===== src/rtl/uart_pkg.sv =====
// Shared UART definitions: FSM state encoding and oversampling constants,
// used by the receiver, transmitter and baud rate generator.
package uart_pkg;

    typedef enum logic [2:0] {
        IDLE,
        START,
        DATA,
        PARITY,
        STOP
    } uart_state_t;

    localparam int unsigned OVERSAMPLE = 16;
    localparam int unsigned MID_TICK   = 7;
    localparam int unsigned LAST_TICK  = 15;

endpackage


===== src/rtl/sync_2ff.sv =====
// Two-flop synchronizer for a single asynchronous input; the reset value
// is a parameter so idle-high and idle-low lines can share it.
module sync_2ff #(
    parameter logic RST_VAL = 1'b1
) (
    input  logic i_clk,
    input  logic i_rst,
    input  logic i_d,
    output logic o_q
);

    logic meta;

    always_ff @(posedge i_clk) begin
        if (i_rst) begin
            meta <= RST_VAL;
            o_q  <= RST_VAL;
        end else begin
            meta <= i_d;
            o_q  <= meta;
        end
    end

endmodule


===== src/rtl/uart_rx.sv =====
// 16x-oversampled UART receiver. Define UART_RX_PARITY_EN to add an
// even-parity bit after the data bits and the o_parity_err output.
module uart_rx
    import uart_pkg::*;
#(
    parameter int NB_DATA = 8,
    parameter int NB_STOP = 1
) (
    input  logic               i_clk,
    input  logic               i_rst,
    input  logic               i_tick,
    input  logic               i_rx,
    output logic [NB_DATA-1:0] o_data,
    output logic               o_rx_done,
`ifdef UART_RX_PARITY_EN
    output logic               o_parity_err,
`endif
    output logic               o_frame_err
);

    localparam int NW = $clog2(NB_DATA);

    uart_state_t        state_q, state_d;
    logic [3:0]         s_cnt_q, s_cnt_d;
    logic [NW-1:0]      n_cnt_q, n_cnt_d;
    logic [0:0]         stop_q, stop_d;
    logic [NB_DATA-1:0] shreg_q, shreg_d;
    logic               err_q, err_d;
    logic [NB_DATA-1:0] data_d;
    logic               done_d, ferr_d;
    logic               rx_s, rx_prev;
`ifdef UART_RX_PARITY_EN
    logic               par_q, par_d;
    logic               perr_d;
`endif

    sync_2ff #(.RST_VAL(1'b1)) u_sync (
        .i_clk (i_clk),
        .i_rst (i_rst),
        .i_d   (i_rx),
        .o_q   (rx_s)
    );

    always_ff @(posedge i_clk) begin
        if (i_rst) begin
            state_q     <= IDLE;
            s_cnt_q     <= '0;
            n_cnt_q     <= '0;
            stop_q      <= '0;
            shreg_q     <= '0;
            err_q       <= 1'b0;
            rx_prev     <= 1'b1;
            o_data      <= '0;
            o_rx_done   <= 1'b0;
            o_frame_err <= 1'b0;
`ifdef UART_RX_PARITY_EN
            par_q        <= 1'b0;
            o_parity_err <= 1'b0;
`endif
        end else begin
            state_q     <= state_d;
            s_cnt_q     <= s_cnt_d;
            n_cnt_q     <= n_cnt_d;
            stop_q      <= stop_d;
            shreg_q     <= shreg_d;
            err_q       <= err_d;
            rx_prev     <= rx_s;
            o_data      <= data_d;
            o_rx_done   <= done_d;
            o_frame_err <= ferr_d;
`ifdef UART_RX_PARITY_EN
            par_q        <= par_d;
            o_parity_err <= perr_d;
`endif
        end
    end

    always_comb begin
        state_d = state_q;
        s_cnt_d = s_cnt_q;
        n_cnt_d = n_cnt_q;
        stop_d  = stop_q;
        shreg_d = shreg_q;
        err_d   = err_q;
        data_d  = o_data;
        done_d  = 1'b0;
        ferr_d  = o_frame_err;
`ifdef UART_RX_PARITY_EN
        par_d  = par_q;
        perr_d = o_parity_err;
`endif
        case (state_q)
            // Falling edge only, so a held-low break cannot re-trigger.
            IDLE: if (rx_prev && !rx_s) begin
                state_d = START;
                s_cnt_d = '0;
                err_d   = 1'b0;
            end
            START: if (i_tick) begin
                if (s_cnt_q == 4'(MID_TICK)) begin
                    s_cnt_d = '0;
                    n_cnt_d = '0;
                    state_d = rx_s ? IDLE : DATA;
                end else begin
                    s_cnt_d = s_cnt_q + 4'd1;
                end
            end
            DATA: if (i_tick) begin
                if (s_cnt_q == 4'(LAST_TICK)) begin
                    s_cnt_d = '0;
                    shreg_d = {rx_s, shreg_q[NB_DATA-1:1]};
                    if (n_cnt_q == NW'(NB_DATA - 1)) begin
                        stop_d = '0;
`ifdef UART_RX_PARITY_EN
                        state_d = PARITY;
`else
                        state_d = STOP;
`endif
                    end else begin
                        n_cnt_d = n_cnt_q + 1'b1;
                    end
                end else begin
                    s_cnt_d = s_cnt_q + 4'd1;
                end
            end
`ifdef UART_RX_PARITY_EN
            PARITY: if (i_tick) begin
                if (s_cnt_q == 4'(LAST_TICK)) begin
                    s_cnt_d = '0;
                    par_d   = rx_s;
                    state_d = STOP;
                end else begin
                    s_cnt_d = s_cnt_q + 4'd1;
                end
            end
`endif
            STOP: if (i_tick) begin
                if (s_cnt_q == 4'(LAST_TICK)) begin
                    s_cnt_d = '0;
                    err_d   = err_q | ~rx_s;
                    if (stop_q == 1'(NB_STOP - 1)) begin
                        done_d  = 1'b1;
                        data_d  = shreg_q;
                        ferr_d  = err_d;
`ifdef UART_RX_PARITY_EN
                        perr_d  = ^{shreg_q, par_q};
`endif
                        state_d = IDLE;
                    end else begin
                        stop_d = stop_q + 1'b1;
                    end
                end else begin
                    s_cnt_d = s_cnt_q + 4'd1;
                end
            end
            default: state_d = IDLE;
        endcase
    end

endmodule


===== config.mk =====
export PLATFORM = ihp-sg13g2
export DESIGN_NAME = uart_rx
export DESIGN_NICKNAME = d
export VERILOG_FILES = /design/src/rtl/uart_pkg.sv /design/src/rtl/sync_2ff.sv /design/src/rtl/uart_rx.sv
export SDC_FILE = /design/constraint.sdc
export NUM_CORES = 1
export LEC_CHECK = 0
export BUFFER_PORTS_ARGS = -buffer_cell sg13g2_buf_2
export CAP_MARGIN = 20
export CORE_MARGIN = 30
export CORE_UTILIZATION = 45
export DETAILED_ROUTE_END_ITERATION = 6
export SLEW_MARGIN = 20
export SYNTH_ARGS = -nofsm -noshare
export SYNTH_HDL_FRONTEND = slang
export SYNTH_SLANG_ARGS = --single-unit

===== constraint.sdc =====
create_clock -name i_clk -period 1.67 [get_ports i_clk]
set_input_delay 0.0835 -clock i_clk [delete_from_list [all_inputs] [get_ports i_clk]]
set_output_delay 0.0835 -clock i_clk [all_outputs]
set_load 0.02 [all_outputs]

After elaboration in Yosys (flattened, before gate mapping)
Cells that the tools add are included.
Widths: inputs -> output; s select.

operators by class
  bitwise operators = 6
  eq/ne operators = 17
  reduce and logical (&&, ||, !) cells = 16
  add/sub/neg operators = 3
  multiplexer cells = 35

operators by type and width
  operator             count
  $mux 3               14
  $mux 4               5
  $ne 2x2->1 const B   10
  $pmux 3 s4           1
  $pmux 4 s3           1
  $reduce_and 4->1     3
  $reduce_and 6->1     2
  $mux 1               10
  $reduce_and 9->1     1
  $eq 3x3->1 const B   2
  $pmux 3 s2           1
  $reduce_bool 2->1    3
  $not 1->1            5
  $add 4x1->4 const B  1
  $eq 4x3->1 const B   1
  $eq 4x4->1 const B   1
  $pmux 1 s2           2
  $reduce_or 4->1      1
  $add 3x1->3 const B  1
  $eq 3x1->1 const B   1
  $eq 3x2->1 const B   1
  $logic_not 3->1      1
  $reduce_and 3->1     1
  $reduce_bool 3->1    1
  other kinds (7)      7

storage, ports and cells
  input port bits = 4
  logic and storage cells = 89
  output and inout bits = 10
  register bits = 33

Longest topological paths before layout
Gate-level depths: netlist of run 1.

  word-level depth = 5
  gate-level depth with buffers = 7
  mapped depth without buffers = 5

Cells and area by module
A second synthesis of run 1 with hierarchy kept.

unflattened totals
  cells, all modules = 175
  area total of the unflattened synthesis = 2941.1 µm²

by module, submodules not included
  module    instances  cells each  area an instance (µm²)  seq. area each (µm²)
  uart_rx   1          170         2817.8                  1469.7
  sync_2ff  1          5           123.4                   98.0

Least setup slack after synthesis of run 1
No wires, ideal clock.

  kind = reg2reg
  start = register state_q[0]
  end = register state_q[1]
  required time = 1552 ps
  clock period less this slack = 1058 ps
  arrival time = 940 ps
  path buffers = 1
  setup time = 118 ps
  setup slack = 612 ps
  stages on the path, launching flop included = 6
  cells stage by stage = dfrbpq_1 -> buf_4 -> mux2_1 -> a221oi_1 -> nand2_1 -> mux2_1

between the ends
  longest elaborated chain between the ends = 3
  elaborated cells between the ends (all ways) = 15
  classes of those cells = eq/ne (12); mux (1); reduce/logical (2)

RTL lines
  what                                      RTL line       RTL
  start: declaration                        uart_rx.sv:23  uart_state_t state_q, state_d;
  start signal: assignment                  uart_rx.sv:61  state_q <= state_d;
  $eq 3x2->1, or another cell as far along  uart_rx.sv:92  case (state_q)
  $ne 2x2->1 (no source line)               --
  $reduce_and 9->1 (no source line)         --

Several ways; a longest one is shown, not always the timed one.
A chain may end at the register's enable or synchronous reset.

Final worst setup path of run 1
  start = register state_q[1]
  end = register shreg_q[5]

between the ends
  longest elaborated chain between the ends = 2

RTL lines
  what                               RTL line       RTL
  $eq 3x2->1                         uart_rx.sv:92
  $reduce_and 3->1 (no source line)  --
  end signal: assignment             uart_rx.sv:65  shreg_q <= shreg_d;
  end: declaration                   uart_rx.sv:27  logic [NB_DATA-1:0] shreg_q, shreg_d;

No other way between the ends.

==> impl_metrics.yaml, run 1 <==
outcome:
  status: "complete, no violations"
layout:
  nFillCells: 367
  fin_area_um2: 3390
  fin_util: 0.533
  layout.nets: 236
  seq_area_um2: 1570
  syn_to_final_growth_pct: 15.6
  drive_above_1_share: 0.135
  multi_input_area_um2: 1240
  diodes: 0
floorplanning:
  die_h_um: 141
  fp.dieW_um: 141
  io_pins: 14
  core_um2: 6360
  taps: 0
  start_util: 0.461
  die_area_um2: 19800
  rows: 21
clock_tree:
  cts_setup_buffers: 0
  cts_root_buf: "buf_4"
  cts.sinks: 32
  cts_tree: "built"
  cts_resized: 0
  h-tree-depth: 3
  cts_buffers: 9
  clk_pin_slew_ps: 40
  clk-insertion-delay-late_ps: 210
  clock_path_buffers: 2
  postCtsHoldBufs: 0
timing:
  final_max_slew_viol_count: 0
  worstMarginPinSlew_ps: 324
  setup_viol: 0
  drv_fanout: 0
  skew_ps: 1.86
  max_clock_freq_mhz: 759
  post-route-period-util: 0.789
  slew_headroom: 0.871
  fin_crit_ps: 1320
  rsz0062_at_grt: "false"
  fin_setup_tns_ps: 0
  hold_viol_final: 0
synthesis:
  syn_inst: 174
  synth.distinct_cells: 33
  seq_area_frac_synth: 0.534
  synth_area_leader_cell: "dfrbpq_1"
  yosysWarnings: 1
  syn_area_um2: 2930
  ys_ff_latch: 32
  synthFlopType: "dfrbpq_1"
  synth.top_cell.area_share: 0.534
  synth_commonest_cells: "dfrbpq_1 (32), a21oi_1 (31), nand2_1 (28)"
  yosysMostFrequentCell: "dfrbpq_1"
  syn_avg_cell_area_um2: 16.9
  ys_top_cells_by_area: "dfrbpq_1 (53%), a21oi_1 (9.6%), nand2_1 (6.9%)"
grt:
  grt_pass1_vias: 1296
  grt_max_degree: 9
  globalRouteTotalUtil: 0.0342
  grt.overflow.total: 0
  antenna_found_initial: 0
  grt_pass1_wl_mm: 7.57
setup_path:
  crit_fanout: 8
  worstPathRequired_ps: 1760
  critical_path_class: "flop to flop"
  critPathLaunchType: "flop"
  critPathCaptureType: "flop"
  cp.arrival_ps: 1410
hold_path:
  hold_class: "input port to flop"
power_and_ir_drop:
  power.density_nw_per_um2: 421
  power_mw: 1.43
  leakagePower_nw: 197
  vdd_drop_max_mv: 3.92
route:
  wl_per_cell_um: 19.7
  ant_nets: 0
  first_pass_iters: 4
  wirelength_mm: 4.54
  vias_per_cell: 5.59
  drt_iter0_markers: 74
  dr_total_vias: 1286
  route.detailed.drc: 0
placement:
  placed_cell_area_um2: 3260
  place_congestion: 0.506
  port-buffer-count: 13
  place_hpwl_mm: 3.56
run:
  cap_violations: 0
==> cell families (layout without fill, tap and decap cells) <==
kind of cell / Yosys count / in the layout / share of synthesized area
muxes: 4 / 4 / 0.0254
AOI/OAI and AO/OA: 41 / 41 / 0.134
other: 1 / 32 / 0.00247
DFF: 32 / 32 / 0.534
xor gates and xnor gates: 2 / 2 / 0.00989
and+or+nand+nor: 82 / 82 / 0.254
buffers and inverters: 12 / 37 / 0.0408
==> power breakdown <==
group / internal, mW / total [mW] / switching (mW)
registers: 1.03 / 1.04 / 0.00226
logic: 0.0121 / 0.0365 / 0.0244
clock network: 0.196 / 0.357 / 0.161
total: 1.24 / 1.43 / 0.187
==> critical path, cell delays in order, from the launching register on <==
cell and delay, ps:
dfrbpq_1 260, buf_1 160, nor2b_2 150, nand2_2 80
nor3_2 190, buf_1 190, nand2b_1 100, a21oi_1 60
==> metal layers <==
layer / wire length (um) / vias to the layer above / track usage / part of all wire
Metal4: 97 / 0 / 0 / 0.021
Metal2: 2400 / 573 / 0.0831 / 0.53
Metal5: 0 / - / 0 / 0
Metal1: - / 696 / - / -
Metal3: 2040 / 17 / 0.0564 / 0.45
==> sequential cells by signal, summed over array words and instances (netlist names), 3 cells and up <==
name and count:
n_cnt_q 3, state_q 3, shreg_q 8, o_data 8, s_cnt_q 4
==> cell type report <==
cell class	instances	area share
flip-flops and latches	32	0.462
multi-input cells	129	0.365
tie cells	32	0.0685
repair buffers	24	0.0589
clock buffers	9	0.0385
inverters	4	0.00642
==> per-stage QoR <==
step	cells	hold slack, ps	setup slack [ps]
after floorplan	205	189	612
after global placement	221	250	437
after detailed placement	221	251	376
after CTS	230	23.2	362
after global routing	230	10.8	249
final	230	33.7	353
==> cells in the final DEF (no fill, tap or decap), types with 3 or more instances in the layout <==
cell      netlist  routed
or2_1           4       4
nand3_1         5       5
nor2_1          9       9
a221oi_1        3       3
buf_2           1      14
tiehi           1      32
o21ai_1         6       6
nand2_1        28      28
inv_1           4       4
dfrbpq_1       32      32
a21oi_1        31      31
nand3b_1        4       4
mux2_1          3       3
nand2b_1       14      14
buf_1           3      10
nor2b_1         3       3
buf_4           3       9
==> worst paths after layout <==
kind	from	to	slack (ps)	depth (start not counted)
max	state_q[1]	shreg_q[5]	350	7
min	i_rx	u_sync.meta	30	2
max reg2reg	state_q[1]	shreg_q[5]	350	7
min reg2reg	u_sync.meta	u_sync.o_q	290	1
(Power assumes the default switching activity.)
==> inputs of run 2 (changes only) <==
PLACE_DENSITY = 0.67   (was unset)
clock period = 1.21 ns   (was 1.67 ns; I/O delays follow)
==> run 2 against run 1 <==
Wire length up 5.1%. Sequential power up 38%. Flip-flop and latch count unchanged. Critical endpoint is now state_q[1].
==> impl_metrics.yaml, run 2 (synthesis results as in run 1) <==
placement:
  place_congestion: 0.498
  port-buffer-count: 13
  place_hpwl_mm: 3.70
grt:
  grt_pass1_vias: 1339
  grt_max_degree: 9
  grt.overflow.total: 0
  grt_pass1_wl_mm: 7.59
  antenna_found_initial: 0
  globalRouteTotalUtil: 0.0342
clock_tree:
  clock_path_buffers: 2
  cts_buffers: 9
  clk-insertion-delay-late_ps: 220
  cts_root_buf: "buf_4"
  h-tree-depth: 3
  cts_tree: "built"
  clk_pin_slew_ps: 40
  cts.sinks: 32
layout:
  diodes: 0
  nFillCells: 363
  drive_above_1_share: 0.165
  reg_top3: "o_data x8, shreg_q x8, s_cnt_q x4"
  fin_util: 0.547
  syn_to_final_growth_pct: 18.6
  final_cell_mix: "tiehi (32), a21oi_1 (30), dfrbpq_1 (30), nand2_1 (28), buf_2 (17)"
  layout_commonest_cell: "tiehi"
  layout.nets: 243
power_and_ir_drop:
  leakagePower_nw: 193
  power.density_nw_per_um2: 571
  vdd_drop_max_mv: 2.93
floorplanning:
  taps: 0
  die_area_um2: 19800
  io_pins: 14
  core_um2: 6360
  fp.dieW_um: 141
  rows: 21
  start_util: 0.461
  die_h_um: 141
route:
  wl_per_cell_um: 20.1
  wl_metal3_mm: 1.98
  dr_total_vias: 1315
  wl_metal4_um: 75
  ant_nets: 0
  wirelength_mm: 4.77
  route.detailed.drc: 0
  first_pass_iters: 4
  vias_per_cell: 5.55
  wl_metal2_mm: 2.71
  drt_iter0_markers: 80
setup_path:
  worstPathRequired_ps: 1310
  cp.arrival_ps: 1240
  critPathLaunchType: "flop"
  critical_path_class: "flop to flop"
  rrSetupSlack_ps: 70
  reg2reg_from: "state_q[2]"
  reg2reg_to: "state_q[1]"
  critPathCaptureType: "flop"
  crit_fanout: 8
  r2r_cells: 6
timing:
  setup_viol: 0
  holdWs_ps: 16.8
  worstMarginPinSlew_ps: 309
  fin_crit_ps: 1140
  slew_headroom: 0.877
  drv_fanout: 0
  hold_viol_final: 0
  skew_ps: 5.04
  final_max_slew_viol_count: 0
  max_clock_freq_mhz: 877
  post-route-period-util: 0.942
hold_path:
  holdPathEnd: "shreg_q[4]"
  hold_class: "input port to flop"
  worstHoldStart: "i_rst"
  whs_path_depth: 2
outcome:
  status: "complete, no violations"
run:
  cap_violations: 0
-- run 2: layout make-up --
type | instances | area (um2) | share of cell area
tie cells | 32 | 232 | 0.0667
inverters | 4 | 21.8 | 0.00626
repair buffers | 31 | 279 | 0.0803
multi-input cells | 129 | 1240 | 0.358
flip-flops and latches | 32 | 1570 | 0.452
clock buffers | 9 | 131 | 0.0375
-- run 2: timing repair --
item / CTS / global route
setup endpoints to repair: 0 / 15
resized for setup: 0 / 5
hold endpoints to repair: 0 / 1
setup buffers: 0 / 1
hold buffers: 0 / 1
-- run 2: critical path, cell delays in order, from the launching register on --
cell and delay, ps:
dfrbpq_1 270, nor2_2 100, mux2_1 160, a221oi_1 160, buf_2 120, nand2_1 70, mux2_1 140
-- run 2: per-layer routing --
layer	part of all wire	vias up	global-route usage
Metal4	0.016	0	0
Metal2	0.57	588	0.0864
Metal3	0.42	15	0.0537
Metal1	-	712	-
Metal5	0	-	0
-- run 2: worst max-delay path by stage --
stage / from / endpoint / slack (ps) / cells after the start
2_1_floorplan: state_q[0] / state_q[1] / 150 / 5
3_3_place_gp: s_cnt_q[2] / o_data[4] / 120 / 6
3_5_place_dp: state_q[1] / state_q[1] / 70 / 5
4_1_cts: state_q[1] / state_q[1] / 50 / 5
5_1_grt: state_q[2] / state_q[1] / -7 / 6
6_report: state_q[2] / state_q[1] / 70 / 6
-- run 2: report_power, final --
part,total (mW),internal [mW],switching (mW)
Sequential,1.43,1.43,0.00315
Combinational,0.0554,0.0201,0.0353
Clock,0.502,0.271,0.231
Total,1.99,1.72,0.269
-- run 2: per-stage QoR --
step	std cells	instance area [um2]	power (mW)	setup TNS, ps	worst slack, ps
after CTS	235	3440	2.00	0	46.8
final	237	3480	1.99	0	69.7
after floorplan	205	3160	1.48	0	152
after global placement	226	3310	1.49	0	122
after global routing	237	3480	2.05	-7.18	-7.18
after detailed placement	226	3310	1.49	0	70.9
==> inputs of run 3 (changes only) <==
PLACE_DENSITY = unset   (was 0.67)
clock period = 1.4 ns   (was 1.21 ns; I/O delays follow)
==> run 3 against run 2 <==
Fmax down 7.2%. Clock skew is 2.4 ps lower. Global-route usage is essentially flat. Clock-buffer cell count unchanged. Non-clock buffer count decreased by 4. First-iteration DRC count down 31%. Register-to-register slack better by 100 ps. Die area unchanged. Design area down 1.7%. Critical endpoint is now shreg_q[5]. Highest routed layer unchanged.
==> impl_metrics.yaml, run 3 (synthesis results as in run 1) <==
floorplanning:
  fp.dieW_um: 141
  taps: 0
  io_pins: 14
  rows: 21
  die_h_um: 141
  core_um2: 6360
  start_util: 0.461
  die_area_um2: 19800
route:
  route.detailed.drc: 0
  wl_per_cell_um: 19.9
  wirelength_mm: 4.65
  drt_iter0_markers: 55
  first_pass_iters: 4
  vias_per_cell: 5.40
  dr_total_vias: 1259
  ant_nets: 0
layout:
  diodes: 0
  syn_to_final_growth_pct: 16.6
  reg_top3: "o_data x8, shreg_q x8, s_cnt_q x4"
  final_cell_mix: "dfrbpq_1 (32), tiehi (32), a21oi_1 (31), nand2_1 (28)"
  drive_above_1_share: 0.133
  fin_area_um2: 3420
  layout.nets: 239
timing:
  max_clock_freq_mhz: 814
  drv_fanout: 0
  rsz0062_at_grt: "false"
  setup_viol: 0
  worstMarginPinSlew_ps: 339
  hold_viol_final: 0
  slew_headroom: 0.865
  fin_crit_ps: 1230
  fin_setup_tns_ps: 0
  final_max_slew_viol_count: 0
  skew_ps: 2.59
  post-route-period-util: 0.878
clock_tree:
  clk-insertion-delay-late_ps: 220
  clock_path_buffers: 2
  h-tree-depth: 3
  clk_pin_slew_ps: 40
  cts_root_buf: "buf_4"
  cts_buffers: 9
  cts_setup_buffers: 0
  cts_tree: "built"
  cts.sinks: 32
setup_path:
  cp.arrival_ps: 1330
  worstPathRequired_ps: 1500
  critical_path_class: "flop to flop"
  critPathCaptureType: "flop"
  reg2reg_from: "s_cnt_q[0]"
  crit_fanout: 8
  critPathLaunchType: "flop"
  critPathLaunch: "s_cnt_q[0]"
power_and_ir_drop:
  power.density_nw_per_um2: 501
  vdd_drop_max_mv: 2.14
  power_mw: 1.71
  leakagePower_nw: 192
grt:
  globalRouteTotalUtil: 0.0345
  grt_pass1_wl_mm: 7.59
  grt_max_degree: 9
  antenna_found_initial: 0
  grt_pass1_vias: 1348
  grt.overflow.total: 0
outcome:
  status: "complete, no violations"
placement:
  port-buffer-count: 13
  place_hpwl_mm: 3.61
  placed_cell_area_um2: 3270
  place_congestion: 0.504
hold_path:
  worstHoldStart: "i_rst"
  hold_class: "input port to flop"
run:
  cap_violations: 0
[run 3: cell types whose count changed in the layout (fill, tap and decap cells not counted), sizes merged]
cell | previous run | this run
buf | 39 | 35
[run 3: repair_timing]
item,in CTS,in global routing
hold endpoints to repair,0,1
hold buffers,0,1
resized for setup,0,0
[run 3: path summary, 6_finish.rpt]
check	to	slack, ps	depth (start not counted)
max	shreg_q[5]	170	5
min	err_q	30	2
max reg2reg	shreg_q[5]	170	5
min reg2reg	u_sync.o_q	290	1
[run 3: stage by stage]
stage                util  setup slack (ps)  hold slack, ps  cells
floorplan               -               342             175    205
detailed placement  0.515               165             235    223
global route        0.538              44.0            27.5    233
CTS                 0.535               154            4.83    232
global placement    0.515               193             236    223
finish              0.538               171            34.7    233
[run 3: layer usage]
metal / global-route usage / vias to the layer above / wire length, um / share of wire
Metal1: - / 706 / - / -
Metal4: 0 / 0 / 56 / 0.012
Metal5: 0 / - / 0 / 0
Metal3: 0.0594 / 14 / 2140 / 0.46
Metal2: 0.0804 / 539 / 2450 / 0.53
[run 3: worst max-delay path, cell delays in order, from the launching register on]
cell and delay, ps:
dfrbpq_1 250, nand4_1 260, nor3_2 240, buf_1 190, nand2b_1 100, a21oi_1 60
[run 3: report_power, final]
| group | internal [mW] | total [mW] | switching [mW] |
|---|---|---|---|
| combinational | 0.0163 | 0.0462 | 0.0299 |
| sequential | 1.23 | 1.23 | 0.00288 |
| clock | 0.234 | 0.433 | 0.199 |
[run 3: final cells by class]
cell class | count | area, um2
timing repair buffer | 27 | 230
fill | 378 | 2940
tie | 32 | 232
clock buffer | 9 | 131
sequential | 32 | 1570
multi-input combinational | 129 | 1240
inverter | 4 | 21.8
